File: src/rtl/exec_unit.sv
// -----------------------------------------------------------------------------
// exec_unit
//
// Multi-cycle execute stage that sits directly after the register file read
// ports. It accepts two operands, an opcode and a destination register index
// from issue. Single-cycle ALU operations finish in one cycle. MUL runs an
// iterative shift-add over DATA_W cycles. The stage then hands the result,
// destination index and write enable to the register file write port.
// Valid/ready handshakes decouple both sides.
//
// Optional feature: define EXEC_DIV_EN to add an iterative unsigned restoring
// divider for DIVU/REMU. Without that macro, those opcodes are illegal and no
// divider logic is built.
//
// Ports:
//   clk         clock; all state updates on the rising edge
//   rst         asynchronous, active-high reset
//   flush       synchronous abort of any in-flight op (beats accept/out_ready)
//   in_valid    issue presents an op
//   in_ready    unit can accept an op (only in IDLE)
//   in_op       4-bit opcode
//   in_a/in_b   operands A and B (register file read data 1 / 2)
//   in_rd       destination register index
//   out_valid   result valid; held until out_ready
//   out_ready   writeback accepts the result
//   out_result  result data
//   out_rd      destination register index
//   out_wr      register-file write enable (never for register 0)
//   out_err     illegal-opcode flag, qualified by out_valid
//   busy        high while an op is computing or waiting to be drained
// -----------------------------------------------------------------------------
module exec_unit #(
   parameter int DATA_W     = 32,
   parameter int REG_ADDR_W = 6,
   parameter int SHAMT_W    = $clog2(DATA_W)
) (
   input  logic                  clk,
   input  logic                  rst,
   input  logic                  flush,
   input  logic                  in_valid,
   output logic                  in_ready,
   input  logic [3:0]            in_op,
   input  logic [DATA_W-1:0]     in_a,
   input  logic [DATA_W-1:0]     in_b,
   input  logic [REG_ADDR_W-1:0] in_rd,
   output logic                  out_valid,
   input  logic                  out_ready,
   output logic [DATA_W-1:0]     out_result,
   output logic [REG_ADDR_W-1:0] out_rd,
   output logic                  out_wr,
   output logic                  out_err,
   output logic                  busy
);

   localparam int CNT_W = $clog2(DATA_W);

   typedef enum logic [3:0] {
      OP_ADD  = 4'd0,
      OP_SUB  = 4'd1,
      OP_AND  = 4'd2,
      OP_OR   = 4'd3,
      OP_XOR  = 4'd4,
      OP_SLT  = 4'd5,
      OP_SLTU = 4'd6,
      OP_SLL  = 4'd7,
      OP_SRL  = 4'd8,
      OP_SRA  = 4'd9,
      OP_MUL  = 4'd10,
      OP_DIVU = 4'd11,
      OP_REMU = 4'd12
   } op_e;

   typedef enum logic [1:0] {
      IDLE = 2'd0,
      CALC = 2'd1,
      DONE = 2'd2
   } state_t;

   // Opcodes above this value are illegal; the divide opcodes only count as
   // legal when the divider is built.
`ifdef EXEC_DIV_EN
   localparam logic [3:0] LAST_LEGAL_OP = OP_REMU;
`else
   localparam logic [3:0] LAST_LEGAL_OP = OP_MUL;
`endif

   state_t state_q, state_d;
   logic   accept;

   // Iteration registers. For MUL: a_q = multiplicand (shifts left),
   // b_q = multiplier (shifts right), acc_q = running product.
   // For divide: a_q = dividend turning into quotient, b_q = divisor,
   // acc_q = partial remainder.
   logic [DATA_W-1:0]     a_q, b_q, acc_q;
   logic [CNT_W-1:0]      cnt_q;
   logic [DATA_W-1:0]     res_q;
   logic [REG_ADDR_W-1:0] rd_q;
   logic                  err_q;
`ifdef EXEC_DIV_EN
   logic [3:0]            op_q;
`endif

   logic [DATA_W-1:0]  alu_res;
   logic [SHAMT_W-1:0] shamt;
   logic               op_legal;
   logic               op_iter;
   logic               last_iter;

   logic [DATA_W-1:0]  mul_acc_nxt;
   logic [DATA_W-1:0]  step_acc, step_a, step_b, step_res;

   assign shamt     = in_b[SHAMT_W-1:0];
   assign op_legal  = (in_op <= LAST_LEGAL_OP);
   assign op_iter   = op_legal && (in_op >= OP_MUL);
   assign last_iter = (cnt_q == CNT_W'(DATA_W - 1));

   // ---------------------------------------------------------------------------
   // Single-cycle ALU, evaluated on the issue operands so the result can be
   // registered on the accept edge.
   // ---------------------------------------------------------------------------
   always_comb begin
      // NOTE: assigning a default before the case keeps every path driven, so no latch is inferred.
      alu_res = '0;
      case (in_op)
         OP_ADD:  alu_res = in_a + in_b;
         OP_SUB:  alu_res = in_a - in_b;
         OP_AND:  alu_res = in_a & in_b;
         OP_OR:   alu_res = in_a | in_b;
         OP_XOR:  alu_res = in_a ^ in_b;
         OP_SLT:  alu_res[0] = ($signed(in_a) < $signed(in_b));
         OP_SLTU: alu_res[0] = (in_a < in_b);
         OP_SLL:  alu_res = in_a << shamt;
         OP_SRL:  alu_res = in_a >> shamt;
         OP_SRA:  alu_res = $signed(in_a) >>> shamt;
         default: alu_res = '0;   // MUL/DIV are produced later; illegal ops give 0
      endcase
   end

   // ---------------------------------------------------------------------------
   // One iteration of the multi-cycle datapath.
   // ---------------------------------------------------------------------------
   assign mul_acc_nxt = acc_q + (b_q[0] ? a_q : '0);

`ifdef EXEC_DIV_EN
   // Restoring division step: shift the next dividend bit into the partial
   // remainder, and subtract the divisor when it fits. The quotient bit is
   // shifted into the vacated LSB of a_q. A zero divisor always "fits", so the
   // quotient becomes all ones and the remainder becomes the dividend.
   logic [DATA_W:0]   rem_shift;
   logic              div_ge;
   logic [DATA_W-1:0] rem_nxt, quo_nxt;

   assign rem_shift = {acc_q, a_q[DATA_W-1]};
   assign div_ge    = (rem_shift >= {1'b0, b_q});
   assign rem_nxt   = div_ge ? (rem_shift[DATA_W-1:0] - b_q) : rem_shift[DATA_W-1:0];
   assign quo_nxt   = {a_q[DATA_W-2:0], div_ge};
`endif

   always_comb begin
      step_acc = mul_acc_nxt;
      step_a   = a_q << 1;
      step_b   = b_q >> 1;
      step_res = mul_acc_nxt;
`ifdef EXEC_DIV_EN
      if (op_q != OP_MUL) begin
         step_acc = rem_nxt;
         step_a   = quo_nxt;
         step_b   = b_q;
         step_res = (op_q == OP_DIVU) ? quo_nxt : rem_nxt;
      end
`endif
   end

   // ---------------------------------------------------------------------------
   // Control FSM
   // ---------------------------------------------------------------------------
   always_ff @(posedge clk or posedge rst) begin
      // NOTE: sequential state uses non-blocking assignments, so all flops update together at the edge.
      if (rst) state_q <= IDLE;
      else     state_q <= state_d;
   end

   always_comb begin
      state_d   = state_q;
      accept    = 1'b0;
      in_ready  = 1'b0;
      out_valid = 1'b0;
      busy      = 1'b0;

      case (state_q)
         IDLE: in_ready  = 1'b1;
         CALC: busy      = 1'b1;
         DONE: begin
            busy      = 1'b1;
            out_valid = 1'b1;
         end
         default: ;
      endcase

      if (flush) begin
         // Abort wins over both a new accept and a pending writeback.
         state_d = IDLE;
      end else begin
         case (state_q)
            IDLE: begin
               if (in_valid) begin
                  accept  = 1'b1;
                  state_d = op_iter ? CALC : DONE;
               end
            end
            CALC:    if (last_iter) state_d = DONE;
            DONE:    if (out_ready) state_d = IDLE;
            default: state_d = IDLE;
         endcase
      end
   end

   // ---------------------------------------------------------------------------
   // Datapath registers
   // ---------------------------------------------------------------------------
   always_ff @(posedge clk or posedge rst) begin
      // NOTE: the datapath registers are plain flops, not memories, so they are cleared on reset. That keeps the result outputs at 0 after reset.
      if (rst) begin
         a_q   <= '0;
         b_q   <= '0;
         acc_q <= '0;
         cnt_q <= '0;
         res_q <= '0;
         rd_q  <= '0;
         err_q <= 1'b0;
`ifdef EXEC_DIV_EN
         op_q  <= '0;
`endif
      end else if (accept) begin
         a_q   <= in_a;
         b_q   <= in_b;
         acc_q <= '0;
         cnt_q <= '0;
         res_q <= alu_res;
         rd_q  <= in_rd;
         err_q <= ~op_legal;
`ifdef EXEC_DIV_EN
         op_q  <= in_op;
`endif
      end else if (state_q == CALC && !flush) begin
         acc_q <= step_acc;
         a_q   <= step_a;
         b_q   <= step_b;
         cnt_q <= cnt_q + CNT_W'(1);
         if (last_iter) res_q <= step_res;
      end
   end

   assign out_result = res_q;
   assign out_rd     = rd_q;
   assign out_err    = err_q;
   assign out_wr     = out_valid & (rd_q != '0);

endmodule

File: config.mk
export PLATFORM = ihp-sg13g2
export DESIGN_NAME = exec_unit
export DESIGN_NICKNAME = d
export VERILOG_FILES = /design/src/rtl/exec_unit.sv
export SDC_FILE = /design/constraint.sdc
export NUM_CORES = 1
export LEC_CHECK = 0
export BUFFER_PORTS_ARGS = -buffer_cell sg13g2_buf_4
export CAP_MARGIN = 25
export CORE_UTILIZATION = 54
export CTS_BUF_LIST = sg13g2_buf_16
export DETAILED_ROUTE_END_ITERATION = 10
export GPL_TIMING_DRIVEN = 1
export PLACE_DENSITY = 0.71
export SLEW_MARGIN = 20
export SYNTH_ARGS = -nofsm -noshare
export SYNTH_HDL_FRONTEND = slang
export SYNTH_SLANG_ARGS = --single-unit
File: constraint.sdc
create_clock -name clk -period 4.2 [get_ports clk]
set_clock_uncertainty 0.05 [all_clocks]
set_input_delay 0.84 -clock clk [delete_from_list [all_inputs] [get_ports clk]]
set_output_delay 0.84 -clock clk [all_outputs]
set_load 0.01 [all_outputs]
Yosys cells after proc, flatten, opt, wreduce, memory -nomap -nowiden
Cells that the tools add are included.
{"block": "totals", "input_bits": 79, "elab_cells": 76, "out_inout_bits": 43, "regBits": 142}
{"block": "classes", "n_eq_ne": 15, "reduce_logical": 11, "shifts": 3, "n_addsub": 4, "order_cmp": 4, "bitwise": 5, "n_mux": 26}
{"cell": "$mux 32", "count": 10}
{"cell": "$pmux 31 s8", "count": 1}
{"cell": "$add 32x32->32", "count": 2}
{"cell": "$lt 32x32->1", "count": 2}
{"cell": "$and 32x32->32", "count": 1}
{"cell": "$or 32x32->32", "count": 1}
{"cell": "$shl 32x5->32", "count": 1}
{"cell": "$shr 32x5->32", "count": 1}
{"cell": "$sshr 32x5->32", "count": 1}
{"cell": "$sub 32x32->32", "count": 1}
{"cell": "$xor 32x32->32", "count": 1}
{"cell": "$eq 4x3->1 const B", "count": 4}
{"cell": "$mux 2", "count": 5}
{"cell": "$mux 5", "count": 2}
{"cell": "$pmux 1 s10", "count": 1}
{"cell": "$ne 3x3->1 const B", "count": 3}
{"cell": "$eq 4x2->1 const B", "count": 2}
{"cell": "$eq 4x4->1 const B", "count": 2}
{"cell": "$mux 1", "count": 6}
{"cell": "$pmux 2 s3", "count": 1}
{"cell": "$reduce_bool 6->1", "count": 1}
{"cell": "$add 5x1->5 const B", "count": 1}
{"cell": "$eq 5x5->1 const B", "count": 1}
{"cell": "$eq 4x1->1 const B", "count": 1}
{"cell": "14 further kinds", "count": 16}

Longest topological paths before layout
Gate-level depths: netlist of run 1.
{"block": "depth", "depth_word": 6, "mapped_depth": 22, "mapped_depth_nobuf": 17}

Least setup slack after synthesis of run 1
OpenSTA, ideal clock, no wires.
{"block": "synth_timing", "path_type": "in2reg", "from": "input in_b[0]", "to": "register res_q[26] (netlist: out_result[26])", "t_arrival_ns": 3.064, "required_time_ns": 4.022, "path_slack_ns": 0.957, "path_stages": 20, "path_buffers": 3, "setup_time_ns": 0.128, "cell_sequence": "buf_2 a21o_1 a21oi_1 a21o_1 a221oi_1 or3_1 a21oi_2 nor3_1 nor3_1 a221oi_1 or2_1 buf_2 a221oi_1 buf_1 nor2b_1 o21ai_1 a21oi_1 mux2_1 a221oi_1 a21oi_1"}
{"block": "synth_via", "elab_chain_cells": 3, "word_cells_on_any_way": 7, "classes_between": "2 x add/sub; 3 x shift; 2 x mux"}
{"element": "from (decl)", "line_no": "44", "source": "input logic [DATA_W-1:0] in_b,"}
{"element": "$sub 32x32->32 (tied with other cells)", "line_no": "126", "source": "OP_SUB: alu_res = in_a - in_b;"}
{"element": "$pmux 31 s8 (*)", "line_no": "124", "source": "case (in_op)"}
{"element": "$mux 32 (*)", "line_no": "234", "source": "end else if (accept) begin"}
{"element": "to (signal assigned)", "line_no": "239", "source": "res_q <= alu_res;"}
{"element": "to (signal assigned)", "line_no": "250", "source": "if (last_iter) res_q <= step_res;"}
{"element": "to (decl)", "line_no": "96", "source": "logic [DATA_W-1:0] res_q;"}
Mark *: on every way between the ends. The rest lies on a longest branch, timed or not.
A chain may end at the register's enable or synchronous reset.

Worst setup path in the final report of run 1
{"block": "layout_timing", "from": "input in_b[5]", "to": "register res_q[0] (netlist: out_result[0])"}
{"block": "layout_via", "elab_chain_cells": 3, "word_cells_on_any_way": 4, "classes_between": "2 x order compare; 2 x mux"}
{"element": "$lt 32x32->1, on equally long branches", "line_no": "131, 130"}
{"element": "$pmux 1 s10 (*)", "line_no": "124"}
{"element": "$mux 32 (*)", "line_no": "234"}
Marked as above.

==> results of run 1 <==
power by group:
group	internal [W]	total, W	switching (W)
clock	0.00170	0.00232	0.000617
combinational	0.000532	0.00130	0.000768
sequential	0.00207	0.00220	0.000129
total	0.00430	0.00582	0.00151
synthesized netlist by cell type, drive strengths merged (46+ instances only):
master,instances
a22oi,120
and2,67
mux2,127
nand3,70
nor2,329
xnor2,77
nand2,277
nor2b,56
xor2,55
buf,337
a221oi,61
dfrbpq,142
nand2b,46
a21oi,219
o21ai,331
inv,114
nor3,57
layout by cell type, fill, tap and decap left out:
cell / count
sg13g2_a21o_1: 45
sg13g2_a21oi_1: 212
sg13g2_a21oi_2: 7
sg13g2_a221oi_1: 61
sg13g2_a22oi_1: 120
sg13g2_and2_1: 66
sg13g2_and2_2: 1
sg13g2_and3_1: 14
sg13g2_and3_2: 2
sg13g2_and4_1: 2
sg13g2_buf_1: 277
sg13g2_buf_16: 49
sg13g2_buf_2: 4
sg13g2_buf_4: 121
sg13g2_dfrbpq_1: 142
sg13g2_inv_1: 127
sg13g2_inv_2: 1
sg13g2_mux2_1: 127
sg13g2_mux4_1: 2
sg13g2_nand2_1: 276
sg13g2_nand2_2: 1
sg13g2_nand2b_1: 45
sg13g2_nand2b_2: 1
sg13g2_nand3_1: 70
sg13g2_nand3b_1: 11
sg13g2_nand4_1: 18
sg13g2_nor2_1: 326
sg13g2_nor2_2: 3
sg13g2_nor2b_1: 56
sg13g2_nor3_1: 56
sg13g2_nor3_2: 1
sg13g2_nor4_1: 17
sg13g2_nor4_2: 7
sg13g2_o21ai_1: 331
sg13g2_or2_1: 26
sg13g2_or3_1: 18
sg13g2_or4_1: 10
sg13g2_xnor2_1: 77
sg13g2_xor2_1: 55
metrics by stage:
step                      setup WS, ps  hold slack, ps  std cells  utilization (%)  total power [W]
after global placement             490             240       2722             56.4          0.00345
after detailed placement           365             242       2722             56.4          0.00347
final                              539             248       2785             60.4          0.00582
after global routing               357             263       2785             60.4          0.00602
after floorplan                    680             229       2657                -          0.00306
after CTS                          673             251       2785             60.4          0.00579
worst min path at each step:
stage	from	end	slack [ps]	cells past startpoint
after floorplan	b_q[6]$_DFFE_PP0P_	b_q[6]$_DFFE_PP0P_	230	2
after global placement	b_q[23]$_DFFE_PP0P_	b_q[23]$_DFFE_PP0P_	240	2
after detailed placement	b_q[26]$_DFFE_PP0P_	b_q[26]$_DFFE_PP0P_	240	2
after CTS	b_q[3]$_DFFE_PP0P_	b_q[3]$_DFFE_PP0P_	250	2
after global routing	b_q[18]$_DFFE_PP0P_	b_q[18]$_DFFE_PP0P_	260	2
final	out_result[9]$_DFFE_PP0P_	out_result[9]$_DFFE_PP0P_	250	2
registers in the layout, summed over array words and instances, names as in the netlist:
name,flops
out_rd,6
out_err,1
acc_q,32
out_result,32
b_q,32
a_q,32
state_q,2
cnt_q,5
area by class of cell:
class / count / area (µm²) / share of cell area, %
inverters: 114 / 622 / 1.81
multi-input cells: 2064 / 20700 / 60.2
clock inverters: 14 / 76.2 / 0.222
clock buffers: 49 / 2220 / 6.46
flip-flops and latches: 142 / 6960 / 20.2
repair buffers: 402 / 3800 / 11.1
worst max-delay path, stage by stage:
cell and delay (ps):
sg13g2_buf_4 70, sg13g2_buf_1 160, sg13g2_xnor2_1 200, sg13g2_o21ai_1 100, sg13g2_nor4_2 150, sg13g2_a221oi_1 190
sg13g2_or3_1 230, sg13g2_o21ai_1 90, sg13g2_nand3_1 260, sg13g2_a221oi_1 240, sg13g2_nor3_1 140, sg13g2_o21ai_1 260
sg13g2_a221oi_1 180, sg13g2_nor4_2 300, sg13g2_a21oi_1 130, sg13g2_nor2_1 140, sg13g2_o21ai_1 90
kinds of logic after synthesis:
group / after synthesis / synth area share [%]
DFF: 142 / 22.4
buffers and inverters: 451 / 10.8
xor gates and xnor gates: 132 / 6.18
AOI/OAI and AO/OA: 776 / 25.1
and+or+nand+nor: 1027 / 27.8
muxes: 129 / 7.68
layer usage:
| layer | wire length [µm] | vias up | share of wire [%] | global-route usage, % |
|---|---|---|---|---|
| Metal2 | 39600 | 9288 | 45 | 36.1 |
| Metal1 | - | 9416 | - | - |
| Metal5 | 589 | - | 0.67 | 0.140 |
| Metal3 | 39500 | 1219 | 45 | 23.6 |
| Metal4 | 8710 | 49 | 9.9 | 1.07 |
==> flow_results.xml, run 1 <==
<?xml version="1.0" encoding="UTF-8"?>
<metrics>
  <group name="outcome">
    <metric name="status" unit="">finished with violations</metric>
    <metric name="failed_checks" unit="">fanout limit</metric>
  </group>
  <group name="synthesis">
    <metric name="synth_top_area_cell" unit="">sg13g2_dfrbpq_1</metric>
    <metric name="yosys_register_bits" unit="">142</metric>
    <metric name="synth_top_area_share" unit="%">22.4</metric>
    <metric name="nets_in_the_synthesized_netlist" unit="">2736</metric>
    <metric name="ys_types" unit="">39</metric>
    <metric name="netlist_area" unit="µm²">31000</metric>
    <metric name="synth_top_cells_by_area" unit="">sg13g2_dfrbpq_1 22%, sg13g2_o21ai_1 9.7%, sg13g2_nor2_1 7.6%, sg13g2_mux2_1 7.4%, sg13g2_buf_1 6.6%</metric>
    <metric name="syn_inst" unit="">2657</metric>
    <metric name="synth-main-ff-cell" unit="">sg13g2_dfrbpq_1</metric>
    <metric name="syn_avg_cell_area" unit="µm²">11.7</metric>
    <metric name="number_of_warnings_issued_by_yosys" unit="">1</metric>
    <metric name="synth_seq_area_share" unit="%">22.4</metric>
  </group>
  <group name="min_path">
    <metric name="hold_path.class" unit="">flip-flop to flip-flop</metric>
  </group>
  <group name="worst_setup_path">
    <metric name="worstRegToRegCells" unit="">19</metric>
    <metric name="reg2reg_slack" unit="ps">780</metric>
    <metric name="required_time_of_the_critical_path" unit="ps">4310</metric>
    <metric name="r2r_start" unit="">b_q[0]$_DFFE_PP0P_</metric>
    <metric name="worstSetupEndpointType" unit="">flip-flop</metric>
    <metric name="wp_data_arrival" unit="ps">3770</metric>
    <metric name="worstSetupEndpoint" unit="">out_result[0]$_DFFE_PP0P_</metric>
    <metric name="worst-path-max-fanout" unit="">8</metric>
    <metric name="reg2reg_to" unit="">acc_q[29]$_DFFE_PP0P_</metric>
    <metric name="critPathKind" unit="">primary input to flip-flop</metric>
    <metric name="setup.worst_path.start" unit="">in_b[5]</metric>
    <metric name="worstSetupStartpointType" unit="">primary input</metric>
  </group>
  <group name="clock_tree">
    <metric name="clkTransAtPathRegs" unit="ps">20</metric>
    <metric name="cts_num_sinks" unit="">142</metric>
    <metric name="clockRootBuffer" unit="">sg13g2_buf_16</metric>
    <metric name="cts_tree" unit="">built</metric>
    <metric name="clock_path_buffers" unit="">3</metric>
    <metric name="total_clock_buffers_created_by_cts" unit="">49</metric>
    <metric name="postCtsSetupRepairBufs" unit="">0</metric>
    <metric name="htree_num_levels" unit="">5</metric>
    <metric name="cts_hold_repair.buffers" unit="">0</metric>
    <metric name="clk-insertion-delay-late" unit="ps">300</metric>
    <metric name="post_cts_resize_count" unit="">0</metric>
  </group>
  <group name="drt">
    <metric name="first_iter_violations" unit="">1601</metric>
    <metric name="drt-total-wl" unit="µm">88400</metric>
    <metric name="drc_errors" unit="">0</metric>
    <metric name="vias" unit="">19972</metric>
    <metric name="route.detailed.wl_per_inst" unit="µm">31.7</metric>
    <metric name="route.detailed.vias_per_inst" unit="">7.17</metric>
    <metric name="firstDrtPassIters" unit="">5</metric>
    <metric name="ant_nets" unit="">0</metric>
  </group>
  <group name="global_routing">
    <metric name="grt_pass1_vias" unit="">18644</metric>
    <metric name="grt_pass1_wl" unit="µm">133000</metric>
    <metric name="grt-ovfl-total" unit="">0</metric>
    <metric name="global_route.usage.total" unit="%">14.9</metric>
    <metric name="grt_start_max_net_pins" unit="">17</metric>
    <metric name="antenna_violations_before_repair" unit="">0</metric>
  </group>
  <group name="die">
    <metric name="design.die.area" unit="µm²">75400</metric>
    <metric name="initial_core_util" unit="%">54.5</metric>
    <metric name="core-area" unit="µm²">56900</metric>
    <metric name="well_tap_count" unit="">0</metric>
    <metric name="num_ports" unit="">122</metric>
    <metric name="num_rows" unit="">63</metric>
    <metric name="die_x" unit="µm">275</metric>
    <metric name="floorplan.die.height" unit="µm">275</metric>
  </group>
  <group name="timing">
    <metric name="min_period_over_period" unit="%">87.2</metric>
    <metric name="setup_viol" unit="">0</metric>
    <metric name="timing.final.crit_period" unit="ps">3660</metric>
    <metric name="grt_setup_unrepaired" unit="">false</metric>
    <metric name="finalHoldViolCount" unit="">0</metric>
    <metric name="setup-tns-final" unit="ps">0</metric>
    <metric name="max_clock_freq" unit="GHz">0.273</metric>
    <metric name="tightestPinTransition" unit="ps">479</metric>
    <metric name="fanout_violations" unit="">1</metric>
    <metric name="max_slew_margin" unit="%">80.9</metric>
    <metric name="timing.final.max_slew_violations" unit="">0</metric>
  </group>
  <group name="power_and_ir_drop">
    <metric name="power_leakage" unit="nW">1600</metric>
    <metric name="worst_ir_drop_vdd" unit="µV">5550</metric>
    <metric name="power_density" unit="nW/µm²">169</metric>
  </group>
  <group name="flow_run">
    <metric name="maxCapViolations" unit="">0</metric>
  </group>
  <group name="finish">
    <metric name="number_of_antenna_cells_inserted" unit="">0</metric>
    <metric name="post-route-cell-area" unit="µm²">34400</metric>
    <metric name="design.final.nets" unit="">2852</metric>
    <metric name="flow.area_growth_from_synthesis" unit="%">10.9</metric>
    <metric name="post_route_cells_drive_above_1_share" unit="%">7.11</metric>
    <metric name="fill_cells" unit="">3196</metric>
  </group>
  <group name="placed_design">
    <metric name="hpwl" unit="µm">72400</metric>
    <metric name="numPortBuffers" unit="">121</metric>
    <metric name="gp_congestion" unit="">0.601</metric>
    <metric name="placed_inst_area" unit="µm²">32100</metric>
  </group>
</metrics>
No activity file was read; power rests on OpenSTA's default activity.
==> run 2: changes to the inputs <==
Settings changed: CORE_ASPECT_RATIO from default to 1.4.
Clock period 4.2 ns to 3.8 ns, I/O delays scaled along.
==> flow_results.xml, run 2 (same netlist as run 1, synthesis figures left out) <==
<?xml version="1.0" encoding="UTF-8"?>
<metrics>
  <group name="clock_tree">
    <metric name="htree_num_levels" unit="">5</metric>
    <metric name="cts_num_sinks" unit="">142</metric>
    <metric name="cts_hold_repair.buffers" unit="">0</metric>
    <metric name="clkTransAtPathRegs" unit="ps">20</metric>
    <metric name="clk-insertion-delay-late" unit="ps">290</metric>
    <metric name="clock_path_buffers" unit="">3</metric>
    <metric name="post_cts_resize_count" unit="">0</metric>
    <metric name="postCtsSetupRepairBufs" unit="">0</metric>
    <metric name="cts_tree" unit="">built</metric>
    <metric name="total_clock_buffers_created_by_cts" unit="">49</metric>
    <metric name="clockRootBuffer" unit="">sg13g2_buf_16</metric>
  </group>
  <group name="drt">
    <metric name="drc_errors" unit="">0</metric>
    <metric name="route.detailed.wl_per_inst" unit="µm">30.9</metric>
    <metric name="route.detailed.vias_per_inst" unit="">7.21</metric>
    <metric name="ant_nets" unit="">0</metric>
    <metric name="firstDrtPassIters" unit="">5</metric>
    <metric name="vias" unit="">20170</metric>
    <metric name="drt-total-wl" unit="µm">86500</metric>
    <metric name="first_iter_violations" unit="">2149</metric>
  </group>
  <group name="power_and_ir_drop">
    <metric name="power_leakage" unit="nW">1550</metric>
    <metric name="power_density" unit="nW/µm²">185</metric>
    <metric name="p_total" unit="W">0.00638</metric>
    <metric name="worst_ir_drop_vdd" unit="µV">12300</metric>
  </group>
  <group name="global_routing">
    <metric name="grt_pass1_vias" unit="">18567</metric>
    <metric name="global_route.usage.total" unit="%">14.8</metric>
    <metric name="grt-ovfl-total" unit="">0</metric>
    <metric name="grt_start_max_net_pins" unit="">17</metric>
    <metric name="antenna_violations_before_repair" unit="">0</metric>
    <metric name="grt_pass1_wl" unit="µm">131000</metric>
  </group>
  <group name="die">
    <metric name="well_tap_count" unit="">0</metric>
    <metric name="design.die.area" unit="µm²">75700</metric>
    <metric name="floorplan.die.height" unit="µm">319</metric>
    <metric name="num_rows" unit="">74</metric>
    <metric name="die_x" unit="µm">238</metric>
    <metric name="core-area" unit="µm²">56500</metric>
    <metric name="initial_core_util" unit="%">54.9</metric>
    <metric name="num_ports" unit="">122</metric>
  </group>
  <group name="timing">
    <metric name="tightestPinTransition" unit="ps">593</metric>
    <metric name="min_period_over_period" unit="%">91.6</metric>
    <metric name="finalHoldViolCount" unit="">0</metric>
    <metric name="timing.final.max_slew_violations" unit="">0</metric>
    <metric name="setup-tns-final" unit="ps">0</metric>
    <metric name="max_slew_margin" unit="%">76.3</metric>
    <metric name="fanout_violations" unit="">1</metric>
    <metric name="setup_viol" unit="">0</metric>
    <metric name="timing.final.crit_period" unit="ps">3480</metric>
    <metric name="max_clock_freq" unit="GHz">0.287</metric>
    <metric name="grt_setup_unrepaired" unit="">false</metric>
  </group>
  <group name="finish">
    <metric name="layout.cells.most_common_list" unit="">331 x sg13g2_o21ai_1, 326 x sg13g2_nor2_1, 289 x sg13g2_buf_1</metric>
    <metric name="post-route-cell-area" unit="µm²">34500</metric>
    <metric name="finalCoreUtilization" unit="%">61.1</metric>
    <metric name="flow.area_growth_from_synthesis" unit="%">11.3</metric>
    <metric name="final_common_cell" unit="">sg13g2_o21ai_1</metric>
    <metric name="post_route_cells_drive_above_1_share" unit="%">7.15</metric>
    <metric name="design.final.nets" unit="">2866</metric>
    <metric name="number_of_antenna_cells_inserted" unit="">0</metric>
    <metric name="finalNonFillerCells" unit="">2799</metric>
  </group>
  <group name="worst_setup_path">
    <metric name="worstPathBufferInverterCount" unit="">0</metric>
    <metric name="worstSetupEndpointType" unit="">flip-flop</metric>
    <metric name="path_cells" unit="">a22oi_1 -&gt; o21ai_1 -&gt; a21o_1 -&gt; a221oi_1 -&gt; or3_1 -&gt; nand4_1 -&gt; a22oi_1 -&gt; nor4_2 -&gt; a21oi_2 -&gt; nand2_2 -&gt; a221oi_1 -&gt; nor2_1 -&gt; a221oi_1 -&gt; o21ai_1 -&gt; or3_1 -&gt; a21oi_2 -&gt; mux2_1</metric>
    <metric name="worstSetupStartpointType" unit="">flip-flop</metric>
    <metric name="critical-path-top-cell-by-count" unit="">sg13g2_a221oi_1</metric>
    <metric name="required_time_of_the_critical_path" unit="ps">3920</metric>
    <metric name="critPathKind" unit="">flip-flop to flip-flop</metric>
    <metric name="wp_data_arrival" unit="ps">3600</metric>
    <metric name="critical-path-max-stage-delay" unit="ps">370</metric>
    <metric name="worst-path-max-fanout" unit="">7</metric>
    <metric name="critPathSlowestCell" unit="">sg13g2_a221oi_1</metric>
    <metric name="cpLargestDelayFamily" unit="">compound AO/OA/AOI/OAI gates</metric>
  </group>
  <group name="placed_design">
    <metric name="placed_inst_area" unit="µm²">32200</metric>
    <metric name="gp_congestion" unit="">0.649</metric>
    <metric name="hpwl" unit="µm">71600</metric>
    <metric name="post-place-cells" unit="">2736</metric>
    <metric name="numPortBuffers" unit="">121</metric>
  </group>
  <group name="min_path">
    <metric name="hold_path.class" unit="">flip-flop to flip-flop</metric>
  </group>
  <group name="outcome">
    <metric name="failed_checks" unit="">fanout limit</metric>
    <metric name="status" unit="">finished with violations</metric>
  </group>
  <group name="flow_run">
    <metric name="maxCapViolations" unit="">0</metric>
  </group>
</metrics>
==> run 2: changes by cell type in the layout (fill, tap and decap cells not counted), sizes merged <==
| cell | change |
|---|---|
| buf | +14 |
==> run 2: layer usage <==
layer	track usage [%]	share of wire, %	routed length, µm
Metal2	37.4	47	40700
Metal3	21.4	41	35100
Metal4	1.79	12	10700
Metal5	0	0.15	126
==> run 2: cell type report <==
class | instances | area [µm²]
clock buffers | 49 | 2220
clock inverters | 14 | 76.2
fillers | 3226 | 22000
inverters | 114 | 622
multi-input cells | 2064 | 20700
flip-flops and latches | 142 | 6960
repair buffers | 416 | 3920
==> run 2: metrics by stage <==
stage          worst slack (ps)  hold WS (ps)
6_report                    321           248
5_1_grt                     159           261
4_1_cts                     476           245
3_5_place_dp                185           235
3_3_place_gp                206           233
2_1_floorplan               360           229
==> run 2: path summary, 6_finish.rpt <==
check / startpoint / end / slack, ps / depth (start not counted)
worst max-delay path: a_q[0]$_DFFE_PP0P_ / acc_q[29]$_DFFE_PP0P_ / 320 / 17
worst min-delay path: out_err$_DFFE_PP0P_ / out_err$_DFFE_PP0P_ / 250 / 2
worst max register to register: a_q[0]$_DFFE_PP0P_ / acc_q[29]$_DFFE_PP0P_ / 320 / 17
worst min register to register: out_err$_DFFE_PP0P_ / out_err$_DFFE_PP0P_ / 250 / 2
max in group asynchronous: rst / out_result[9]$_DFFE_PP0P_ / 1940 / 6
min in group asynchronous: rst / out_result[0]$_DFFE_PP0P_ / 820 / 2
==> run 2: worst min-delay path: cells and delay by family (launching register included) <==
kind | cells | cell delay (ps)
flip-flops | 1 | 180
AND/OR/NAND/NOR | 1 | 40
AO/OA/AOI/OAI | 1 | 40
==> run 2: power by group <==
part | switching (W) | internal, W
sequential | 0.000140 | 0.00229
clock | 0.000654 | 0.00188
combinational | 0.000831 | 0.000590
==> run 3: changes to the inputs <==
Settings changed: CORE_UTILIZATION 54 to 64, PLACE_DENSITY 0.71 to 0.83.
==> flow_results.xml, run 3 (same netlist as run 1, synthesis figures left out) <==
<?xml version="1.0" encoding="UTF-8"?>
<metrics>
  <group name="outcome">
    <metric name="status" unit="">finished with violations</metric>
    <metric name="failed_checks" unit="">fanout limit</metric>
  </group>
  <group name="min_path">
    <metric name="worstHoldPathCells" unit="">2</metric>
    <metric name="hold_path.class" unit="">flip-flop to flip-flop</metric>
    <metric name="hold_path.startpoint" unit="">b_q[12]$_DFFE_PP0P_</metric>
  </group>
  <group name="worst_setup_path">
    <metric name="critical-path-top-cell-by-count" unit="">sg13g2_o21ai_1</metric>
    <metric name="critical_path_depth" unit="">19</metric>
    <metric name="cpLargestDelayFamily" unit="">simple AND/OR/NAND/NOR gates</metric>
    <metric name="wp_data_arrival" unit="ps">3710</metric>
    <metric name="worstRegToRegCells" unit="">17</metric>
    <metric name="required_time_of_the_critical_path" unit="ps">3900</metric>
    <metric name="critPathSlowestCell" unit="">sg13g2_a221oi_1</metric>
    <metric name="worstSetupStartpointType" unit="">primary input</metric>
    <metric name="r2r_start" unit="">acc_q[1]$_DFFE_PP0P_</metric>
    <metric name="critPathKind" unit="">primary input to flip-flop</metric>
    <metric name="worstSetupEndpointType" unit="">flip-flop</metric>
    <metric name="worst-path-max-fanout" unit="">7</metric>
    <metric name="path_cells" unit="">buf_4 -&gt; buf_1 -&gt; nand2b_1 -&gt; nand2_1 -&gt; nor4_2 -&gt; a221oi_1 -&gt; or3_1 -&gt; o21ai_1 -&gt; nand3_1 -&gt; a221oi_1 -&gt; nor3_1 -&gt; a21o_1 -&gt; o21ai_1 -&gt; a221oi_1 -&gt; nor4_2 -&gt; xnor2_1 -&gt; o21ai_1 -&gt; a21oi_1 -&gt; o21ai_1</metric>
    <metric name="setup.worst_path.start" unit="">in_a[6]</metric>
    <metric name="worstPathBufferInverterCount" unit="">2</metric>
    <metric name="critical-path-max-stage-delay" unit="ps">300</metric>
  </group>
  <group name="timing">
    <metric name="setup_viol" unit="">0</metric>
    <metric name="finalHoldViolCount" unit="">0</metric>
    <metric name="timing.final.max_slew_violations" unit="">0</metric>
    <metric name="tightestPinTransition" unit="ps">830</metric>
    <metric name="grt_setup_unrepaired" unit="">false</metric>
    <metric name="whs" unit="ps">248</metric>
    <metric name="min_period_over_period" unit="%">95.0</metric>
    <metric name="max_slew_margin" unit="%">66.9</metric>
    <metric name="max_clock_freq" unit="GHz">0.277</metric>
    <metric name="fanout_violations" unit="">1</metric>
    <metric name="setup-tns-final" unit="ps">0</metric>
    <metric name="timing.final.crit_period" unit="ps">3610</metric>
  </group>
  <group name="drt">
    <metric name="ant_nets" unit="">0</metric>
    <metric name="vias" unit="">20882</metric>
    <metric name="route.detailed.wl_per_inst" unit="µm">31.8</metric>
    <metric name="drc_errors" unit="">0</metric>
    <metric name="firstDrtPassIters" unit="">7</metric>
    <metric name="drt-total-wl" unit="µm">88800</metric>
    <metric name="route.detailed.vias_per_inst" unit="">7.47</metric>
    <metric name="first_iter_violations" unit="">2434</metric>
  </group>
  <group name="power_and_ir_drop">
    <metric name="power_leakage" unit="nW">1060</metric>
    <metric name="power_density" unit="nW/µm²">187</metric>
    <metric name="worst_ir_drop_vdd" unit="µV">5500</metric>
    <metric name="p_total" unit="W">0.00645</metric>
  </group>
  <group name="finish">
    <metric name="design.final.nets" unit="">2863</metric>
    <metric name="post_route_cells_drive_above_1_share" unit="%">7.33</metric>
    <metric name="flow.area_growth_from_synthesis" unit="%">11.2</metric>
    <metric name="finalCoreUtilization" unit="%">72.2</metric>
    <metric name="final_common_cell" unit="">sg13g2_o21ai_1</metric>
    <metric name="number_of_antenna_cells_inserted" unit="">0</metric>
    <metric name="layout.cells.most_common_list" unit="">331 x sg13g2_o21ai_1, 326 x sg13g2_nor2_1, 281 x sg13g2_buf_1</metric>
  </group>
  <group name="die">
    <metric name="num_ports" unit="">122</metric>
    <metric name="floorplan.die.height" unit="µm">295</metric>
    <metric name="die_x" unit="µm">221</metric>
    <metric name="num_rows" unit="">68</metric>
    <metric name="well_tap_count" unit="">0</metric>
    <metric name="design.die.area" unit="µm²">65300</metric>
    <metric name="initial_core_util" unit="%">65.0</metric>
    <metric name="core-area" unit="µm²">47700</metric>
  </group>
  <group name="global_routing">
    <metric name="grt-ovfl-total" unit="">0</metric>
    <metric name="grt_pass1_vias" unit="">18586</metric>
    <metric name="antenna_violations_before_repair" unit="">0</metric>
    <metric name="global_route.usage.total" unit="%">17.6</metric>
    <metric name="grt_pass1_wl" unit="µm">135000</metric>
    <metric name="grt_start_max_net_pins" unit="">17</metric>
  </group>
  <group name="clock_tree">
    <metric name="total_clock_buffers_created_by_cts" unit="">49</metric>
    <metric name="cts_tree" unit="">built</metric>
    <metric name="clkTransAtPathRegs" unit="ps">20</metric>
    <metric name="htree_num_levels" unit="">5</metric>
    <metric name="cts_num_sinks" unit="">142</metric>
    <metric name="clock_path_buffers" unit="">3</metric>
    <metric name="cts_hold_repair.buffers" unit="">0</metric>
    <metric name="clk-insertion-delay-late" unit="ps">290</metric>
    <metric name="clockRootBuffer" unit="">sg13g2_buf_16</metric>
  </group>
  <group name="placed_design">
    <metric name="numPortBuffers" unit="">121</metric>
    <metric name="gp_congestion" unit="">0.594</metric>
    <metric name="hpwl" unit="µm">70400</metric>
  </group>
  <group name="flow_run">
    <metric name="maxCapViolations" unit="">0</metric>
  </group>
</metrics>
[run 3: repair_timing]
item,in CTS,in global routing
resized for setup,0,0
endpoints found under the setup margin,0,1
setup buffers,0,0
[run 3: worst reg2reg max path, delay by kind of cell, from the launching register on]
family           cells  stage delay (ps)
AO/OA/AOI/OAI       12             2260
flip-flops           1              220
multiplexers         1              180
AND/OR/NAND/NOR      4              740
[run 3: area by class of cell]
class                      instances  area, µm²
inverter                         114        622
fill                            2296      13300
clock inverter                    14       76.2
timing repair buffer             413       3900
multi-input combinational       2064      20700
sequential                       142       6960
clock buffer                      49       2220
[run 3: worst paths after layout]
path,endpoint,slack [ps]
max in group asynchronous,a_q[5]$_DFFE_PP0P_,1980
min reg2reg,b_q[12]$_DFFE_PP0P_,250
min in group asynchronous,a_q[18]$_DFFE_PP0P_,800
min,b_q[12]$_DFFE_PP0P_,250
max reg2reg,acc_q[29]$_DFFE_PP0P_,220
max,out_result[30]$_DFFE_PP0P_,190
[run 3: stage by stage]
step / instance area (µm²) / setup slack [ps] / instances
2_1_floorplan: 31000 / 360 / 2657
3_3_place_gp: 32200 / 205 / 2733
3_5_place_dp: 32200 / 99.1 / 2733
4_1_cts: 34500 / 317 / 2796
5_1_grt: 34500 / 11.3 / 2796
6_report: 34500 / 190 / 2796
[run 3: routing by layer]
| metal | vias to the layer above | track usage [%] | routed length (µm) |
|---|---|---|---|
| Metal1 | 9448 | - | - |
| Metal2 | 9571 | 45.6 | 40500 |
| Metal3 | 1814 | 23.7 | 34200 |
| Metal4 | 49 | 3.56 | 13900 |
| Metal5 | - | 0 | 251 |
[run 3: where the power goes]
part	total [W]	switching, W	internal (W)
Sequential	0.00243	0.000145	0.00229
Combinational	0.00145	0.000861	0.000590
Clock	0.00256	0.000687	0.00188
